This run uses the ASAP7 PDK with modified .lib files. The gates' delay, capacitance and power values were changed, so the results differ from those of the original ASAP7. The other PDK files (.lef, .gds, wire RC) are unchanged.

`config.mk`:
```
export PLATFORM = asap7
export DESIGN_NAME = hazard_ctrl
export DESIGN_NICKNAME = d
export VERILOG_FILES = /design/src/rtl/hazard_ctrl.sv
export SDC_FILE = /design/constraint.sdc
export NUM_CORES = 1
export LEC_CHECK = 0
export ABC_CLOCK_PERIOD_IN_PS = 1022
export BUFFER_PORTS_ARGS = -buffer_cell BUFx2_ASAP7_75t_R
export CAP_MARGIN = 20
export CORE_UTILIZATION = 45
export CORNER = TC
export DETAILED_ROUTE_END_ITERATION = 8
export GPL_ROUTABILITY_DRIVEN = 0
export GPL_TIMING_DRIVEN = 1
export PLACE_DENSITY = 0.71
export SYNTH_ARGS = -nofsm -noshare
export SYNTH_HDL_FRONTEND = slang
export SYNTH_SLANG_ARGS = --single-unit
export TC_NLDM_LIB_FILES = /design/modified/asap7sc7p5t_AO_RVT_TT_nldm_211120.lib /design/modified/asap7sc7p5t_INVBUF_RVT_TT_nldm_220122.lib /design/modified/asap7sc7p5t_OA_RVT_TT_nldm_211120.lib /design/modified/asap7sc7p5t_SIMPLE_RVT_TT_nldm_211120.lib /design/modified/asap7sc7p5t_SEQ_RVT_TT_nldm_220123.lib
```
`constraint.sdc`:
```
# times in ps, capacitances in fF
create_clock -name clk -period 1022 [get_ports clk]
set_input_delay 51.1 -clock clk [delete_from_list [all_inputs] [get_ports clk]]
set_output_delay 51.1 -clock clk [all_outputs]
set_load 10 [all_outputs]
```
`src/rtl/hazard_ctrl.sv`:
```
// Pipeline sequencing controller: load-use / flag-hazard bubbles, post-branch fetch squash,
// memory-busy freeze and saturating stall/flush performance counters.
module hazard_ctrl #(
    parameter int unsigned REDIRECT_LAT = 1,
    parameter int unsigned CNT_W        = 16
) (
    input  logic             clk,
    input  logic             reset,
    input  logic [4:0]       Aa,
    input  logic [4:0]       Ab,
    input  logic             useA,
    input  logic             useB,
    input  logic             cbranchID,
    input  logic [4:0]       AwEX,
    input  logic             regwriteEX,
    input  logic             memreadEX,
    input  logic             setflagsEX,
    input  logic             brTakenEX,
    input  logic             memBusy,
    output logic             pcWrite,
    output logic             pcSel,
    output logic             ifidWrite,
    output logic             ifidFlush,
    output logic             idexFlush,
    output logic             pipeWrite,
    output logic [CNT_W-1:0] stallCount,
    output logic [CNT_W-1:0] flushCount
);

    localparam int unsigned     FCNT_W   = 4;
    localparam logic [FCNT_W-1:0] LAT_INIT = FCNT_W'(REDIRECT_LAT);
    localparam logic [CNT_W-1:0]  CNT_MAX  = '1;

    typedef enum logic {
        RUN   = 1'b0,
        FLUSH = 1'b1
    } state_t;

    state_t             state_q, state_d;
    logic [FCNT_W-1:0]  fcnt_q, fcnt_d;
    logic [CNT_W-1:0]   stall_q, flush_q;
    logic               load_use, flag_haz, hazard;
    logic               stall_inc;

    // Hazards forwarding cannot cover; X31 is the zero register and never conflicts.
    always_comb begin
        load_use = memreadEX & regwriteEX & (AwEX != 5'd31) &
                   ((useA & (Aa == AwEX)) | (useB & (Ab == AwEX)));
        flag_haz = cbranchID & setflagsEX;
        hazard   = load_use | flag_haz;
    end

    always_ff @(posedge clk) begin
        if (reset) begin
            state_q <= RUN;
            fcnt_q  <= '0;
            stall_q <= '0;
            flush_q <= '0;
        end else begin
            state_q <= state_d;
            fcnt_q  <= fcnt_d;
            if (stall_inc && stall_q != CNT_MAX) stall_q <= stall_q + 1'b1;
            if (ifidFlush && flush_q != CNT_MAX) flush_q <= flush_q + 1'b1;
        end
    end

    // Priority: freeze > taken branch > flush window > hazard bubble > run.
    always_comb begin
        state_d   = state_q;
        fcnt_d    = fcnt_q;
        pcWrite   = 1'b1;
        pcSel     = 1'b0;
        ifidWrite = 1'b1;
        ifidFlush = 1'b0;
        idexFlush = 1'b0;
        pipeWrite = 1'b1;
        stall_inc = 1'b0;

        if (reset) begin
            state_d = RUN;
        end else if (memBusy) begin
            pcWrite   = 1'b0;
            ifidWrite = 1'b0;
            pipeWrite = 1'b0;
        end else if (brTakenEX) begin
            pcSel     = 1'b1;
            ifidFlush = 1'b1;
            idexFlush = 1'b1;
            if (REDIRECT_LAT != 0) begin
                state_d = FLUSH;
                fcnt_d  = LAT_INIT;
            end
        end else if (state_q == FLUSH) begin
            ifidFlush = 1'b1;
            fcnt_d    = fcnt_q - 1'b1;
            if (fcnt_q <= FCNT_W'(1)) begin
                state_d = RUN;
                fcnt_d  = '0;
            end
        end else if (hazard) begin
            pcWrite   = 1'b0;
            ifidWrite = 1'b0;
            idexFlush = 1'b1;
            stall_inc = 1'b1;
        end
    end

    assign stallCount = stall_q;
    assign flushCount = flush_q;

endmodule

```
`asap7_excerpts/config.mk`:
```
# Excerpt of asap7/config.mk
# A value set with ?= is a default, which the design's own settings replace.
export DONT_USE_CELLS          = *x1p*_ASAP7* *xp*_ASAP7*
export DONT_USE_CELLS          += SDF* ICG*
export IO_PLACER_H             ?= M4
export IO_PLACER_V             ?= M5
export PLACE_DENSITY ?= 0.60
export MIN_ROUTING_LAYER       ?= M2
export MIN_CLK_ROUTING_LAYER   ?= M4
export MAX_ROUTING_LAYER       ?= M7
```
`asap7_excerpts/tech.lef`:
```
# Excerpt of asap7/lef/asap7_tech_1x_201209.lef
LAYER M1
  TYPE ROUTING ;
  DIRECTION VERTICAL ;
  PITCH 0.036 ;
  WIDTH 0.018 ;
END M1
LAYER M2
  TYPE ROUTING ;
  DIRECTION HORIZONTAL ;
  WIDTH 0.018 ;
  PITCH 0.045 0.036 ;
END M2
LAYER M3
  TYPE ROUTING ;
  DIRECTION VERTICAL ;
  PITCH 0.036 ;
  WIDTH 0.018 ;
END M3
LAYER M4
  TYPE ROUTING ;
  DIRECTION HORIZONTAL ;
  PITCH 0.048 ;
  WIDTH 0.024 ;
END M4
LAYER M5
  TYPE ROUTING ;
  DIRECTION VERTICAL ;
  PITCH 0.048 ;
  WIDTH 0.024 ;
END M5
LAYER M6
  TYPE ROUTING ;
  DIRECTION HORIZONTAL ;
  PITCH 0.064 ;
  WIDTH 0.032 ;
END M6
LAYER M7
  TYPE ROUTING ;
  DIRECTION VERTICAL ;
  PITCH 0.064 ;
  WIDTH 0.032 ;
  TYPE ROUTING ;
  DIRECTION VERTICAL ;
END M7
# Excerpt of asap7/lef/asap7sc7p5t_28_R_1x_220121a.lef
SITE asap7sc7p5t
  CLASS CORE ;
  SIZE 0.054 BY 0.270 ;
END asap7sc7p5t
```
`asap7_excerpts/setRC.tcl`:
```
# Excerpt of asap7/setRC.tcl
# Resistance in kohm and capacitance in fF, per um of wire. Final timing uses extracted values instead.
set_layer_rc -layer M2 -resistance 4.62311E-02 -capacitance 1.84542E-01
set_layer_rc -layer M3 -resistance 3.63251E-02 -capacitance 1.53955E-01
set_layer_rc -layer M4 -resistance 2.03083E-02 -capacitance 1.89434E-01
set_layer_rc -layer M5 -resistance 1.93005E-02 -capacitance 1.71593E-01
set_layer_rc -layer M6 -resistance 1.18619E-02 -capacitance 1.76146E-01
set_layer_rc -layer M7 -resistance 1.25311E-02 -capacitance 1.47030E-01
set_wire_rc -signal -resistance 3.23151E-02 -capacitance 1.73323E-01
set_wire_rc -clock -resistance 5.13971E-02 -capacitance 1.44549E-01
```
`asap7_excerpts/modified/cells.lib`:
```
/* modified .lib: these are not the original PDK's values */
/* Excerpt of the modified library that the flow read. Cells: for some kinds of gate, the type with
   the most instances after synthesis of the first run. Some cells of the worst setup path after
   synthesis of the first run are included. Delay tables are given for some arcs of that path, cut
   to the rows and columns near its slews and loads. Further tables are examples, with their first
   few index points only. All files have the units and conditions of the first. Other cells,
   attributes and tables are omitted. */
/* /design/modified/asap7sc7p5t_AO_RVT_TT_nldm_211120.lib (modified) */
library (asap7sc7p5t_AO_RVT_TT_nldm_211120) {
  delay_model : table_lookup;
  capacitive_load_unit (1,ff);
  leakage_power_unit : "1pW";
  time_unit : "1ps";
  voltage_unit : "1V";
  nom_voltage : 0.7;
  lu_table_template (delay_template_7x7_x1) {
    variable_1 : input_net_transition;
    variable_2 : total_output_net_capacitance;
  }
  cell (AO21x1_ASAP7_75t_R) {
    area : 0.08748;
    leakage_power () {
      value : 149.24;
    }
    pin (Y) {
      direction : output;
      function : "(A1 * A2) + (B)";
      timing () {
        related_pin : "A1";
        timing_sense : positive_unate;
        timing_type : combinational;
        cell_rise (delay_template_7x7_x1) {
          index_1 ("5, 10, 20");
          index_2 ("0.72, 1.44, 2.88");
          values ( \
            "18.6796, 22.346, 29.0081", \
            "19.9208, 23.5854, 30.2414", \
            "22.2008, 25.8692, 32.5388" \
          );
        }
      }
    }
    pin (A1) {
      direction : input;
      capacitance : 0.578266;
      rise_capacitance : 0.578266;
      fall_capacitance : 0.569378;
    }
    pin (A2) {
      direction : input;
      capacitance : 0.592821;
      rise_capacitance : 0.592821;
      fall_capacitance : 0.592394;
    }
    pin (B) {
      direction : input;
      capacitance : 0.593566;
      rise_capacitance : 0.58709;
      fall_capacitance : 0.593566;
    }
  }
}
/* /design/modified/asap7sc7p5t_INVBUF_RVT_TT_nldm_220122.lib (modified) */
library (asap7sc7p5t_INVBUF_RVT_TT_nldm_211120) {
  lu_table_template (delay_template_7x7_x1) {
    variable_1 : input_net_transition;
    variable_2 : total_output_net_capacitance;
  }
  power_lut_template (power_template_7x7_x1) {
    variable_1 : input_transition_time;
    variable_2 : total_output_net_capacitance;
  }
  cell (BUFx2_ASAP7_75t_R) {
    area : 0.0729;
    leakage_power () {
      value : 102.319;
    }
    pin (Y) {
      direction : output;
      function : "A";
      timing () {
        related_pin : "A";
        timing_sense : positive_unate;
        timing_type : combinational;
        cell_rise (delay_template_7x7_x1) {
          index_1 ("5, 10, 20");
          index_2 ("1.44, 2.88");
          values ( \
            "18.5102, 22.1343", \
            "20.4533, 24.0012", \
            "23.9843, 27.5562" \
          );
        }
      }
    }
    pin (A) {
      direction : input;
      capacitance : 0.560993;
      rise_capacitance : 0.560993;
      fall_capacitance : 0.560941;
    }
  }
  cell (BUFx6f_ASAP7_75t_R) {
    area : 0.1458;
    pin (Y) {
      direction : output;
      function : "A";
      timing () {
        related_pin : "A";
        timing_sense : positive_unate;
        timing_type : combinational;
        cell_fall (delay_template_7x7_x1) {
          index_1 ("10, 20");
          index_2 ("2.88, 5.76, 11.52, 23.04");
          values ( \
            "19.1007, 21.5311, 25.5999, 32.8591", \
            "22.9612, 25.3572, 29.4264, 36.6684" \
          );
        }
      }
    }
    pin (A) {
      direction : input;
      capacitance : 1.26301;
      rise_capacitance : 1.26177;
      fall_capacitance : 1.26301;
    }
  }
  cell (INVx1_ASAP7_75t_R) {
    area : 0.04374;
    leakage_power () {
      value : 48.6009;
    }
    pin (Y) {
      direction : output;
      function : "!A";
      timing () {
        related_pin : "A";
        timing_sense : negative_unate;
        timing_type : combinational;
        cell_rise (delay_template_7x7_x1) {
          index_1 ("5, 10");
          index_2 ("0.72, 1.44, 2.88");
          values ( \
            "10.7752, 15.3524, 24.2978", \
            "13.571, 18.1208, 27.0081" \
          );
        }
      }
      internal_power () {
        related_pin : "A";
        rise_power (power_template_7x7_x1) {
          index_1 ("5, 10, 20");
          index_2 ("0.72, 1.44");
          values ( \
            "0.124008, 0.127252", \
            "0.118562, 0.121623", \
            "0.116652, 0.118587" \
          );
        }
      }
    }
    pin (A) {
      direction : input;
      capacitance : 0.495942;
      rise_capacitance : 0.495942;
      fall_capacitance : 0.495718;
    }
  }
}
/* /design/modified/asap7sc7p5t_OA_RVT_TT_nldm_211120.lib (modified) */
library (asap7sc7p5t_OA_RVT_TT_nldm_211120) {
  lu_table_template (delay_template_7x7_x1) {
    variable_1 : input_net_transition;
    variable_2 : total_output_net_capacitance;
  }
  cell (OA211x2_ASAP7_75t_R) {
    area : 0.11664;
    leakage_power () {
      value : 122.003;
    }
    pin (Y) {
      direction : output;
      function : "(A1 * B * C) + (A2 * B * C)";
      timing () {
        related_pin : "A2";
        timing_sense : positive_unate;
        timing_type : combinational;
        cell_rise (delay_template_7x7_x1) {
          index_1 ("20, 40");
          index_2 ("1.44, 2.88");
          values ( \
            "27.8913, 31.7683", \
            "33.1156, 36.9407" \
          );
        }
      }
    }
    pin (A1) {
      direction : input;
      capacitance : 0.449045;
      rise_capacitance : 0.444473;
      fall_capacitance : 0.449045;
    }
    pin (A2) {
      direction : input;
      capacitance : 0.475555;
      rise_capacitance : 0.475319;
      fall_capacitance : 0.475555;
    }
    pin (B) {
      direction : input;
      capacitance : 0.362307;
      rise_capacitance : 0.362307;
      fall_capacitance : 0.356545;
    }
    pin (C) {
      direction : input;
      capacitance : 0.372098;
      rise_capacitance : 0.372098;
      fall_capacitance : 0.364188;
    }
  }
}
/* /design/modified/asap7sc7p5t_SIMPLE_RVT_TT_nldm_211120.lib (modified) */
library (asap7sc7p5t_SIMPLE_RVT_TT_nldm_211120) {
  lu_table_template (delay_template_7x7_x1) {
    variable_1 : input_net_transition;
    variable_2 : total_output_net_capacitance;
  }
  power_lut_template (power_template_7x7_x1) {
    variable_1 : input_transition_time;
    variable_2 : total_output_net_capacitance;
  }
  cell (AND3x1_ASAP7_75t_R) {
    area : 0.08748;
    leakage_power () {
      value : 127.965;
    }
    pin (Y) {
      direction : output;
      function : "(A * B * C)";
      timing () {
        related_pin : "A";
        timing_sense : positive_unate;
        timing_type : combinational;
        cell_rise (delay_template_7x7_x1) {
          index_1 ("5, 10");
          index_2 ("0.72, 1.44");
          values ( \
            "21.4651, 25.1719", \
            "22.735, 26.4881" \
          );
        }
      }
      internal_power () {
        related_pin : "C";
        rise_power (power_template_7x7_x1) {
          index_1 ("5, 10, 20");
          index_2 ("0.72, 1.44, 2.88");
          values ( \
            "0.0663434, 0.0692374, 0.0723479", \
            "0.0641617, 0.0669231, 0.0700522", \
            "0.0609454, 0.0634508, 0.0650052" \
          );
        }
      }
    }
    pin (A) {
      direction : input;
      capacitance : 0.501292;
      rise_capacitance : 0.500737;
      fall_capacitance : 0.501292;
    }
    pin (B) {
      direction : input;
      capacitance : 0.470063;
      rise_capacitance : 0.470063;
      fall_capacitance : 0.459936;
    }
    pin (C) {
      direction : input;
      capacitance : 0.469446;
      rise_capacitance : 0.469446;
      fall_capacitance : 0.458385;
    }
  }
  cell (NAND2x1_ASAP7_75t_R) {
    area : 0.08748;
    leakage_power () {
      value : 123.168;
    }
    pin (Y) {
      direction : output;
      function : "(!A) + (!B)";
      timing () {
        related_pin : "B";
        timing_sense : negative_unate;
        timing_type : combinational;
        cell_rise (delay_template_7x7_x1) {
          index_1 ("10, 20, 40");
          index_2 ("0.72, 1.44, 2.88, 5.76");
          values ( \
            "12.296, 15.934, 23.0412, 37.0166", \
            "16.1032, 20.3037, 27.4083, 41.322", \
            "21.5088, 27.2399, 36.1623, 50.5976" \
          );
        }
      }
    }
    pin (A) {
      direction : input;
      capacitance : 0.821852;
      rise_capacitance : 0.821852;
      fall_capacitance : 0.791796;
    }
    pin (B) {
      direction : input;
      capacitance : 0.821975;
      rise_capacitance : 0.82074;
      fall_capacitance : 0.821975;
    }
  }
  cell (NOR2x1_ASAP7_75t_R) {
    area : 0.08748;
    leakage_power () {
      value : 59.0852;
    }
    pin (Y) {
      direction : output;
      function : "(!A * !B)";
      timing () {
        related_pin : "A";
        timing_sense : negative_unate;
        timing_type : combinational;
        cell_rise (delay_template_7x7_x1) {
          index_1 ("5, 10");
          index_2 ("0.72, 1.44, 2.88");
          values ( \
            "10.1608, 13.2324, 19.2834", \
            "11.8069, 14.9027, 20.9853" \
          );
        }
      }
    }
    pin (A) {
      direction : input;
      capacitance : 0.961306;
      rise_capacitance : 0.925193;
      fall_capacitance : 0.961306;
    }
    pin (B) {
      direction : input;
      capacitance : 0.976493;
      rise_capacitance : 0.976493;
      fall_capacitance : 0.974122;
    }
  }
  cell (OR3x1_ASAP7_75t_R) {
    area : 0.08748;
    leakage_power () {
      value : 88.9079;
    }
    pin (Y) {
      direction : output;
      function : "(A) + (B) + (C)";
    }
    pin (A) {
      direction : input;
      capacitance : 0.579679;
      rise_capacitance : 0.579679;
      fall_capacitance : 0.577624;
    }
    pin (B) {
      direction : input;
      capacitance : 0.542001;
      rise_capacitance : 0.530908;
      fall_capacitance : 0.542001;
    }
    pin (C) {
      direction : input;
      capacitance : 0.542281;
      rise_capacitance : 0.530154;
      fall_capacitance : 0.542281;
    }
  }
  cell (OR4x1_ASAP7_75t_R) {
    area : 0.10206;
    pin (Y) {
      direction : output;
      function : "(A) + (B) + (C) + (D)";
      timing () {
        related_pin : "A";
        timing_sense : positive_unate;
        timing_type : combinational;
        cell_fall (delay_template_7x7_x1) {
          index_1 ("40, 80, 160");
          index_2 ("1.44, 2.88");
          values ( \
            "57.6075, 66.035", \
            "69.0208, 78.0149", \
            "86.139, 94.976" \
          );
        }
      }
      timing () {
        related_pin : "C";
        timing_sense : positive_unate;
        timing_type : combinational;
        cell_fall (delay_template_7x7_x1) {
          index_1 ("20, 40, 80, 160");
          index_2 ("0.72, 1.44, 2.88");
          values ( \
            "50.3664, 55.6372, 64.1369", \
            "55.3436, 60.5975, 69.0834", \
            "63.0871, 68.5756, 77.3928", \
            "74.5607, 80.3051, 89.5149" \
          );
        }
      }
    }
    pin (A) {
      direction : input;
      capacitance : 0.584252;
      rise_capacitance : 0.584252;
      fall_capacitance : 0.580648;
    }
    pin (B) {
      direction : input;
      capacitance : 0.540818;
      rise_capacitance : 0.530253;
      fall_capacitance : 0.540818;
    }
    pin (C) {
      direction : input;
      capacitance : 0.536821;
      rise_capacitance : 0.526288;
      fall_capacitance : 0.536821;
    }
    pin (D) {
      direction : input;
      capacitance : 0.555887;
      rise_capacitance : 0.543696;
      fall_capacitance : 0.555887;
    }
  }
  cell (XNOR2x2_ASAP7_75t_R) {
    area : 0.16038;
    leakage_power () {
      value : 167.941;
    }
    pin (Y) {
      direction : output;
      function : "(A * B) + (!A * !B)";
      timing () {
        related_pin : "A";
        timing_sense : positive_unate;
        timing_type : combinational;
        when : "B";
        cell_rise (delay_template_7x7_x1) {
          index_1 ("5, 10, 20");
          index_2 ("1.44, 2.88, 5.76");
          values ( \
            "34.8568, 40.7394, 50.8416", \
            "36.6946, 42.5765, 52.6807", \
            "40.2731, 46.1354, 56.2021" \
          );
        }
      }
    }
    pin (A) {
      direction : input;
      capacitance : 0.953202;
      rise_capacitance : 0.949025;
      fall_capacitance : 0.953202;
    }
    pin (B) {
      direction : input;
      capacitance : 0.921541;
      rise_capacitance : 0.921541;
      fall_capacitance : 0.819055;
    }
  }
}
/* /design/modified/asap7sc7p5t_SEQ_RVT_TT_nldm_220123.lib (modified) */
library (asap7sc7p5t_SEQ_RVT_TT_nldm_220123) {
  lu_table_template (delay_template_7x7) {
    variable_1 : input_net_transition;
    variable_2 : total_output_net_capacitance;
  }
  power_lut_template (passive_power_template_7x1) {
    variable_1 : input_transition_time;
  }
  cell (DFFHQNx1_ASAP7_75t_R) {
    area : 0.2916;
    leakage_power () {
      value : 197.574;
    }
    pin (QN) {
      direction : output;
      function : "IQN";
      timing () {
        related_pin : "CLK";
        timing_sense : non_unate;
        timing_type : rising_edge;
        cell_fall (delay_template_7x7) {
          index_1 ("5, 10");
          index_2 ("2.88, 5.76");
          values ( \
            "67.1972, 81.3632", \
            "69.1787, 83.3452" \
          );
        }
      }
    }
    pin (CLK) {
      direction : input;
      capacitance : 0.389284;
      rise_capacitance : 0.389063;
      fall_capacitance : 0.389284;
      internal_power () {
        when : "(!D * !QN)";
        fall_power (passive_power_template_7x1) {
          index_1 ("5, 10");
          values ( \
            "0.436116, 0.433508" \
          );
        }
      }
    }
    pin (D) {
      direction : input;
      capacitance : 0.458234;
      rise_capacitance : 0.458234;
      fall_capacitance : 0.455679;
    }
    ff (IQN,IQNN) {
      clocked_on : "CLK";
      next_state : "!D";
    }
  }
}
```
The following results are with the modified .lib, not the original.
======== Cells and area after synthesis of the first run, for the excerpt's cell types ========
instances and area
  library cell      number  area of all instances (um^2)
  INVx1             46      2.012
  DFFHQNx1          37      10.789
  AND3x1            24      2.100
  AO21x1            19      1.662
  NAND2x1           18      1.575
  OR3x1             14      1.225
  XNOR2x2           12      1.925
  NOR2x1            11      0.962
  OR4x1             9       0.919
  BUFx2             8       0.583
  OA211x2           7       0.816
  BUFx6f            1       0.146
  other types (14)  50      5.351
  all cells         256     30.064

======== Slew, load and delay along the worst setup path after synthesis of the first run ========
OpenSTA, ideal clock, no wires.
launch
  path kind ............................... register to register
  launch clock arrival .................... 0.0 ps
arcs
  library cell  timing arc  transitions   input transition (ps)  fanout  output load (fF)  cell delay (ps)
  DFFHQNx1      CLK -> QN   rise -> fall  0.0                    5       4.10              71.2
  OR4x1         A -> Y      fall -> fall  48.7                   3       2.03              63.6
  OR4x1         D -> Y      fall -> fall  30.4                   5       3.93              72.2
  OR4x1         C -> Y      fall -> fall  45.8                   4       2.52              68.1
  OR3x1         C -> Y      fall -> fall  34.3                   1       0.36              41.3
  OA211x2       C -> Y      fall -> fall  13.5                   3       2.52              39.9
  BUFx6f        A -> Y      fall -> fall  17.9                   10      6.75              25.3
  NAND2x1       B -> Y      fall -> rise  13.5                   4       2.42              22.3
  OA211x2       A2 -> Y     rise -> rise  38.4                   1       0.56              30.4
  BUFx2         A -> Y      rise -> rise  10.2                   1       0.46              18.1
end of the path
  arrival time ............................ 452.4 ps
  data required time ...................... 1004.9 ps
  slack ................................... 552.5 ps

The following results are with the modified .lib, not the original.
==> results.toml, run 1 <==
[outcome]
status = "complete, no violations"

[pwr]
p_per_area_nw_per_um2 = 1770
p_leak_nw = 30.8
ir_drop_mv = 0.488
p_total_mw = 0.0638

[placed_design]
post-dp-hpwl_um = 429
place_ws_ps = 526
dpl_cell_area_sq_um = 35.5
io_buffers = 62
placed_cells = 366

[critical_path]
crit_top_cell = "OR4x1"
path_depth = 7
r2r-end = "stallCount[11]"
end_kind = "register"
crit_type = "register to register"
ff2ff_path_depth = 7
worstSetupEndpoint = "stallCount[11]"
cp.required_ps = 1069
crit_chain = "OR4x1 -> OR4x1 -> OR4x1 -> OR3x1 -> OA211x2 -> NAND2x1 -> OA211x2"
cpMaxStageDelayCell = "DFFHQNx1"
critPathMaxFanout = 21
rrSetupSlack_ps = 527
startpoint = "stallCount[0]"
cpPeakStageDelay_ps = 85
r2r_start = "stallCount[0]"
crit_buf_inv = 0
cp.arrival_ps = 543
crit_family = "simple AND/OR/NAND/NOR gates"
crit_path_start_kind = "register"

[sta]
rsz0062_at_grt = "no"
fin_hold_ws_ps = 25.3
finalSetupTns_ps = 0
fmax_mhz = 2020
layout_min_cycle_time_ps = 495
finalSetupViolations = 0
layout_setup_ws_ps = 527
relSlewSlack_pct = 74.6
finalHoldViolations = 0
slew_viol_final = 0
fin_crit_sh_pct = 48.5
fin_worst_skew_ps = 5.49
tightest_slew_ps = 81.3

[global_route]
grt_max_degree = 31
grt_pass1_vias = 2208
grt.total_usage_pct = 6.59
global_route.overflow_total = 0
grt_first_pass_wirelength_um = 885

[synth]
yosysSeqAreaShare_pct = 35.9
yosysMostFrequentCell = "INVx1"
netlist_area_sq_um = 30.1
synth_top_area_cell = "DFFHQNx1"
synth_cells = 256
synth.area.top_cells = "DFFHQNx1, AND3x1, INVx1"
yosysWarnings = 1
syn_area_per_cell_sq_um = 0.117
synth.distinct_cells = 26
yosys-top-cells-count = "INVx1, DFFHQNx1, AND3x1"
synth_flop_cell = "DFFHQNx1"
syn_nets = 281
synth.top_cell.area_share_pct = 35.9
async_flop_share_pct = 0
yosys_register_bits = 37

[final_layout]
area_growth_pct = 20.1
nNetsFinal = 340
fin_util_pct = 56.9
diodes = 0
final_area_sq_um = 36.1
drive_gt1_share_pct = 35.1
fin_cells = 374

[route]
drt_iter0_drc = 31
drtAntennaViolNets = 0
wl_m4_um = 52
wl_m3_um = 245
m2_length_um = 211
routedWlPerCell_um = 1.43
firstDrtPassIters = 4
drc = 0
wirelength_um = 534
vias_per_cell = 6.17
route.vias.total = 2306

[cts]
cts_sinks = 37
hold_buffers = 0
cts_htree_levels = 2
cts-root-buf = "BUFx2"
cts-resized-gates = 0
clk_pin_slew_ps = 34
cts_made_buffers = 5
cts_tree = "done"
clock_path_buffers = 2
post-cts-setup-buffers = 0
clock_latency_ps = 56

[floorplanning]
die_area_sq_um = 103
die_w_um = 10.2
core_sq_um = 63.4
ios = 63
start_util_pct = 47.4
die_y_um = 10.2
row_count = 29

[worst_hold_path]
worstHoldStart = "brTakenEX"
hold_path_class = "input pin to register"

[flow_run]
cap_viol_max_count = 0
-- cell type report --
class                   count  area, sq um
clock buffers               6        0.539
fillers                   382         27.3
inverters                  46         2.01
flip-flops and latches     37         10.8
multi-input cells         162         16.4
repair buffers             63         4.61
clock inverters             2        0.117
well taps                  58         1.69
-- per-layer routing --
| metal | share of wire [%] | GRT usage (%) | up-vias |
|---|---|---|---|
| M7 | 0 | 0 | - |
| M4 | 9.7 | 3.38 | 39 |
| M6 | 0 | 0 | 0 |
| M5 | 4.7 | 2.48 | 0 |
| M2 | 40 | 13.7 | 1189 |
| M3 | 46 | 12.8 | 120 |
| M1 | - | - | 958 |
-- report_power, final --
part	leakage (nW)	internal [mW]	switching, mW
registers	6.97	0.0326	0.000347
clock network	0.532	0.00815	0.0125
logic	23.3	0.00456	0.00565
total	30.8	0.0453	0.0185
-- cell usage in the layout, fill, tap and decap left out, drive strengths merged, types with 9 or more instances in the layout --
| cell | n |
|---|---|
| OR3 | 14 |
| AO21 | 19 |
| INV | 48 |
| NOR2 | 11 |
| XNOR2 | 13 |
| OR4 | 9 |
| BUF | 69 |
| NAND2 | 18 |
| DFFHQN | 37 |
| AND2 | 13 |
| AND3 | 24 |
-- worst min path at each step --
| stage | endpoint | slack, ps | cells after the start |
|---|---|---|---|
| after floorplan | state_q | 58 | 1 |
| after global placement | fcnt_q[3] | 62 | 1 |
| after detailed placement | fcnt_q[3] | 62 | 1 |
| after CTS | state_q | 22 | 2 |
| after global routing | state_q | 21 | 2 |
| final | state_q | 25 | 2 |
-- cells by family (layout without fill, tap and decap cells) --
group | count (synthesis) | count (layout) | synth area share (%)
simple gates | 105 | 105 | 31.9
xor+xnor | 13 | 13 | 6.98
flops | 37 | 37 | 35.9
compound gates | 44 | 44 | 15.6
buf+inv | 57 | 117 | 9.70
-- registers in the layout, summed over array words and instances, names as in the netlist --
| signal | count |
|---|---|
| state_q | 1 |
| flushCount | 16 |
| fcnt_q | 4 |
| stallCount | 16 |
Note: power is estimated with default switching activity, not from simulation.
==> run 2: changes to the inputs <==
--- a/config.mk
+++ b/config.mk
@@ -5,7 +5,7 @@
 export SDC_FILE = /design/constraint.sdc
 export NUM_CORES = 1
 export LEC_CHECK = 0
-export ABC_CLOCK_PERIOD_IN_PS = 1022
+export ABC_CLOCK_PERIOD_IN_PS = 413
 export BUFFER_PORTS_ARGS = -buffer_cell BUFx2_ASAP7_75t_R
 export CAP_MARGIN = 20
 export CORE_UTILIZATION = 45
@@ -13,7 +13,7 @@
 export DETAILED_ROUTE_END_ITERATION = 8
 export GPL_ROUTABILITY_DRIVEN = 0
 export GPL_TIMING_DRIVEN = 1
-export PLACE_DENSITY = 0.71
+export PLACE_DENSITY = 0.73
 export SYNTH_ARGS = -nofsm -noshare
 export SYNTH_HDL_FRONTEND = slang
 export SYNTH_SLANG_ARGS = --single-unit
==> constraint.sdc (replaced) <==
# times in ps, capacitances in fF
create_clock -name clk -period 413 [get_ports clk]
set_input_delay 20.65 -clock clk [delete_from_list [all_inputs] [get_ports clk]]
set_output_delay 20.65 -clock clk [all_outputs]
set_load 10 [all_outputs]
The following results are with the modified .lib, not the original.
==> run 2 against run 1 <==
Effect of this change: sequential share of layout area is 1.4 points lower; first-iteration DRC count grew 32%; sequential cell count stayed put; critical endpoint is now stallCount[8]; fmax grew 25%; worst hold slack lost 15 ps; global-route usage up 0.60 points; design area increased by 5.0%; critical path depth is the same; routed wire length increased by 7.9%; final cell count rose by 5.1%; core utilization grew 2.8 points.
==> results.toml, run 2 (synthesis gave the netlist of run 1 again) <==
[critical_path]
crit_type = "register to register"
cpMaxStageDelayCell = "DFFHQNx1"
cpPeakStageDelay_ps = 66
cp.arrival_ps = 440
end_kind = "register"
crit_path_start_kind = "register"
crit_top_cell = "OR4x1"
crit_family = "simple AND/OR/NAND/NOR gates"
path_depth = 7
cp.required_ps = 457
crit_chain = "OR4x1 -> OR4x1 -> OR4x1 -> OR3x1 -> OA211x2 -> NAND3x1 -> AND3x1"
critPathMaxFanout = 6
crit_buf_inv = 0
ff2ff_path_depth = 7

[pwr]
p_leak_nw = 33.6
p_per_area_nw_per_um2 = 4250
ir_drop_mv = 1.35
p_total_mw = 0.161

[cts]
cts_htree_levels = 2
cts_tree = "done"
cts-resized-gates = 0
cts-root-buf = "BUFx2"
clock_path_buffers = 2
clk_pin_slew_ps = 33
cts_sinks = 37
post-cts-setup-buffers = 0
cts_made_buffers = 5
clock_latency_ps = 56

[sta]
finalHoldViolations = 0
fin_crit_sh_pct = 95.9
slew_viol_final = 0
tightest_slew_ps = 78.9
rsz0062_at_grt = "no"
relSlewSlack_pct = 75.3
fmax_mhz = 2520
fin_worst_skew_ps = 5.71
finalSetupViolations = 0
layout_min_cycle_time_ps = 396

[global_route]
grt_first_pass_wirelength_um = 968
global_route.overflow_total = 0
grt.total_usage_pct = 7.20
grt_pass1_vias = 2354
grt_max_degree = 31

[floorplanning]
start_util_pct = 47.4
core_sq_um = 63.4
row_count = 29
die_w_um = 10.2
die_area_sq_um = 103
ios = 63
die_y_um = 10.2

[route]
drtAntennaViolNets = 0
routedWlPerCell_um = 1.47
drc = 0
vias_per_cell = 6.09
firstDrtPassIters = 4
route.vias.total = 2394
wirelength_um = 576
drt_iter0_drc = 41

[final_layout]
nNetsFinal = 359
layout_common_cells = "BUFx2, INVx1, DFFHQNx1, AND3x1, AO21x1"
drive_gt1_share_pct = 39.4
n_fill_cell = 347
fin_util_pct = 59.8
area_growth_pct = 26.1
diodes = 0
final_area_sq_um = 37.9
final_common_cell = "BUFx2"

[flow_run]
cap_viol_max_count = 0

[worst_hold_path]
hold_path_class = "input pin to register"
hold_path_depth = 3

[outcome]
status = "complete, no violations"

[placed_design]
dpl_cell_area_sq_um = 36.8
io_buffers = 62
post-dp-hpwl_um = 447
run 2: area by class of cell:
type / instances / area, sq um / share of cell area [%]
multi-input cells: 164 / 16.7 / 43.9
clock buffers: 6 / 0.539 / 1.42
well taps: 58 / 1.69 / 4.46
flip-flops and latches: 37 / 10.8 / 28.5
inverters: 46 / 2.01 / 5.31
clock inverters: 2 / 0.160 / 0.423
repair buffers: 80 / 6.07 / 16.0
run 2: worst register-to-register path: cells and delay by family, from the launching register on:
kind / cells / stage delay (ps)
AND/OR/NAND/NOR: 6 / 268
flip-flops: 1 / 66
AO/OA/AOI/OAI: 1 / 51
run 2: worst paths after layout:
kind                                    start             to  slack (ps)
worst max-delay path            stallCount[1]  stallCount[8]          17
worst min-delay path                  memBusy        state_q          11
worst min register to register      fcnt_q[3]      fcnt_q[3]          62
worst max register to register  stallCount[1]  stallCount[8]          17
run 2: per-layer routing:
| layer | up-vias | GRT usage (%) | wire length (um) |
|---|---|---|---|
| M1 | 1001 | - | - |
| M2 | 1229 | 15.7 | 228 |
| M3 | 123 | 13.6 | 264 |
| M4 | 41 | 3.30 | 53 |
| M5 | 0 | 2.69 | 30 |
| M6 | 0 | 0 | 0 |
| M7 | - | 0 | 0 |
run 2: repair_timing:
item	4_1_cts	5_1_grt
cloned	1	1
endpoints found under the hold margin	6	0
hold buffers	2	0
setup endpoints to repair	1	6
pin swaps	1	1
run 2: power breakdown:
group / switching (mW) / total [mW] / internal (mW) / leakage [nW]
Clock: 0.0324 / 0.0533 / 0.0209 / 0.605
Sequential: 0.000647 / 0.0812 / 0.0805 / 6.97
Combinational: 0.0146 / 0.0266 / 0.0119 / 26.0
run 2: stage by stage:
stage	cells	setup TNS, ps	worst slack [ps]	hold slack (ps)
floorplan	256	-500	-47.5	27.8
global placement	381	0	1.22	57.6
detailed placement	381	-4.52	-4.52	58.2
CTS	392	0	5.15	9.03
global route	393	0	2.09	7.24
finish	393	0	16.7	10.7
==> run 3: changes to the inputs <==
--- a/config.mk
+++ b/config.mk
@@ -8,6 +8,7 @@
 export ABC_CLOCK_PERIOD_IN_PS = 413
 export BUFFER_PORTS_ARGS = -buffer_cell BUFx2_ASAP7_75t_R
 export CAP_MARGIN = 20
+export CORE_MARGIN = 2
 export CORE_UTILIZATION = 45
 export CORNER = TC
 export DETAILED_ROUTE_END_ITERATION = 8
The following results are with the modified .lib, not the original.
==> run 3 against run 2 <==
Effect of this change: routed wire length up 13%; worst hold slack got worse by 0.24 ps; non-clock buffer count up 1; sequential cell count is the same; clock skew is 1.4 ps lower; critical path depth up 1; first-iteration DRC count shrank 4.9%; clock-buffer cell count stayed put; setup slack got worse by 1.1 ps; largest cell class unchanged.
==> results.toml, run 3 (synthesis gave the netlist of run 1 again) <==
[outcome]
status = "complete, no violations"

[floorplanning]
ios = 63
die_y_um = 12.2
die_area_sq_um = 148
row_count = 29
start_util_pct = 47.4
core_sq_um = 63.4
die_w_um = 12.2

[global_route]
grt_pass1_vias = 2249
grt_max_degree = 31
grtUsagem2_pct = 11.1
grt.total_usage_pct = 5.30
m3_usage_pct = 10.3
top_usage_layer = "M2"
grtUsagem4_pct = 2.81
global_route.overflow_total = 0
grt_first_pass_wirelength_um = 1050

[placed_design]
io_buffers = 62
post-dp-hpwl_um = 518
placed_cells = 382

[cts]
clk_pin_slew_ps = 31
cts-resized-gates = 0
cts_tree = "done"
cts-root-buf = "BUFx2"
cts_made_buffers = 5
post-cts-setup-buffers = 0
cts_htree_levels = 2
clock_path_buffers = 2
cts_sinks = 37
clock_latency_ps = 55

[sta]
rsz0062_at_grt = "no"
finalSetupTns_ps = 0
finalSetupViolations = 0
finalHoldViolations = 0
relSlewSlack_pct = 75.7
tightest_slew_ps = 77.7
layout_min_cycle_time_ps = 397
fin_worst_skew_ps = 4.28
slew_viol_final = 0
fmax_mhz = 2520
fin_crit_sh_pct = 96.2

[final_layout]
diodes = 0
area_growth_pct = 26.0
fin_cells = 393
final_common_cell = "BUFx2"
layout_common_cells = "BUFx2, INVx1, DFFHQNx1, AND3x1, AO21x1"
drive_gt1_share_pct = 39.1
nNetsFinal = 360

[critical_path]
crit_type = "register to register"
critPathMaxFanout = 5
cp.required_ps = 468
crit_path_start_kind = "register"
r2r_start = "stallCount[1]"
end_kind = "register"
startpoint = "stallCount[1]"
cp.arrival_ps = 452

[route]
route.vias.total = 2392
routedWlPerCell_um = 1.65
drtAntennaViolNets = 0
vias_per_cell = 6.09
firstDrtPassIters = 3
wirelength_um = 649
drt_iter0_drc = 39
drc = 0

[pwr]
p_total_mw = 0.157
p_leak_nw = 33.6
p_per_area_nw_per_um2 = 4140
ir_drop_mv = 1.35

[flow_run]
cap_viol_max_count = 0

[worst_hold_path]
hold_path_class = "input pin to register"
worstHoldStart = "memBusy"
## run 3: critical path, cell delays in order (launching register included)
cell and delay [ps]:
DFFHQNx1 67, OR4x1 56, OR4x1 54, OR4x1 52, OR3x1 46, OA211x2 50
BUFx3 29, AND3x1 17, AO21x1 23
## run 3: timing repair
| action | 4_1_cts | 5_1_grt |
|---|---|---|
| pin swaps | 1 | 1 |
| hold endpoints to repair | 4 | 0 |
| gates cloned | 1 | 1 |
| hold buffers | 2 | 0 |
| setup endpoints to repair | 1 | 9 |
## run 3: metal layers
layer  wire length [um]  share of wire [%]  up-vias
M7                    0                  0        -
M4                   69                 11       41
M1                    -                  -     1003
M2                  248                 38     1212
M6                    0                  0        0
M5                   26                4.0        0
M3                  305                 47      136
## run 3: final timing paths
path                         to  slack [ps]  cells past startpoint
hold / removal          state_q          10                      3
setup reg to reg  stallCount[2]          16                      8
setup / recovery  stallCount[2]          16                      8
hold reg to reg       fcnt_q[3]          63                      1
## run 3: cell type report
cell class	instances	area (sq um)
Inverter	46	2.01
Clock inverter	1	0.0437
Sequential cell	37	10.8
Timing Repair Buffer	81	6.15
Fill cell	385	25.5
Multi-Input combinational cell	164	16.7
Tap cell	58	1.69
Clock buffer	6	0.539
## run 3: through the flow
| step | cell area [sq um] | util, % | hold WS, ps | worst slack [ps] |
|---|---|---|---|---|
| 2_1_floorplan | 30.2 | - | 27.8 | -47.5 |
| 3_5_place_dp | 36.9 | 58.2 | 57.9 | -0.0982 |
| 4_1_cts | 37.8 | 59.5 | 9.73 | 5.76 |
| 5_1_grt | 37.9 | 59.7 | 6.89 | 3.37 |
| 6_report | 37.9 | 59.7 | 10.5 | 15.6 |
| 3_3_place_gp | 36.9 | 58.2 | 57.8 | 3.07 |
## run 3: power by group
group / switching (mW) / total, mW / internal, mW
sequential: 0.000641 / 0.0813 / 0.0806
combinational: 0.0148 / 0.0268 / 0.0120
clock: 0.0295 / 0.0487 / 0.0192
total: 0.0449 / 0.157 / 0.112
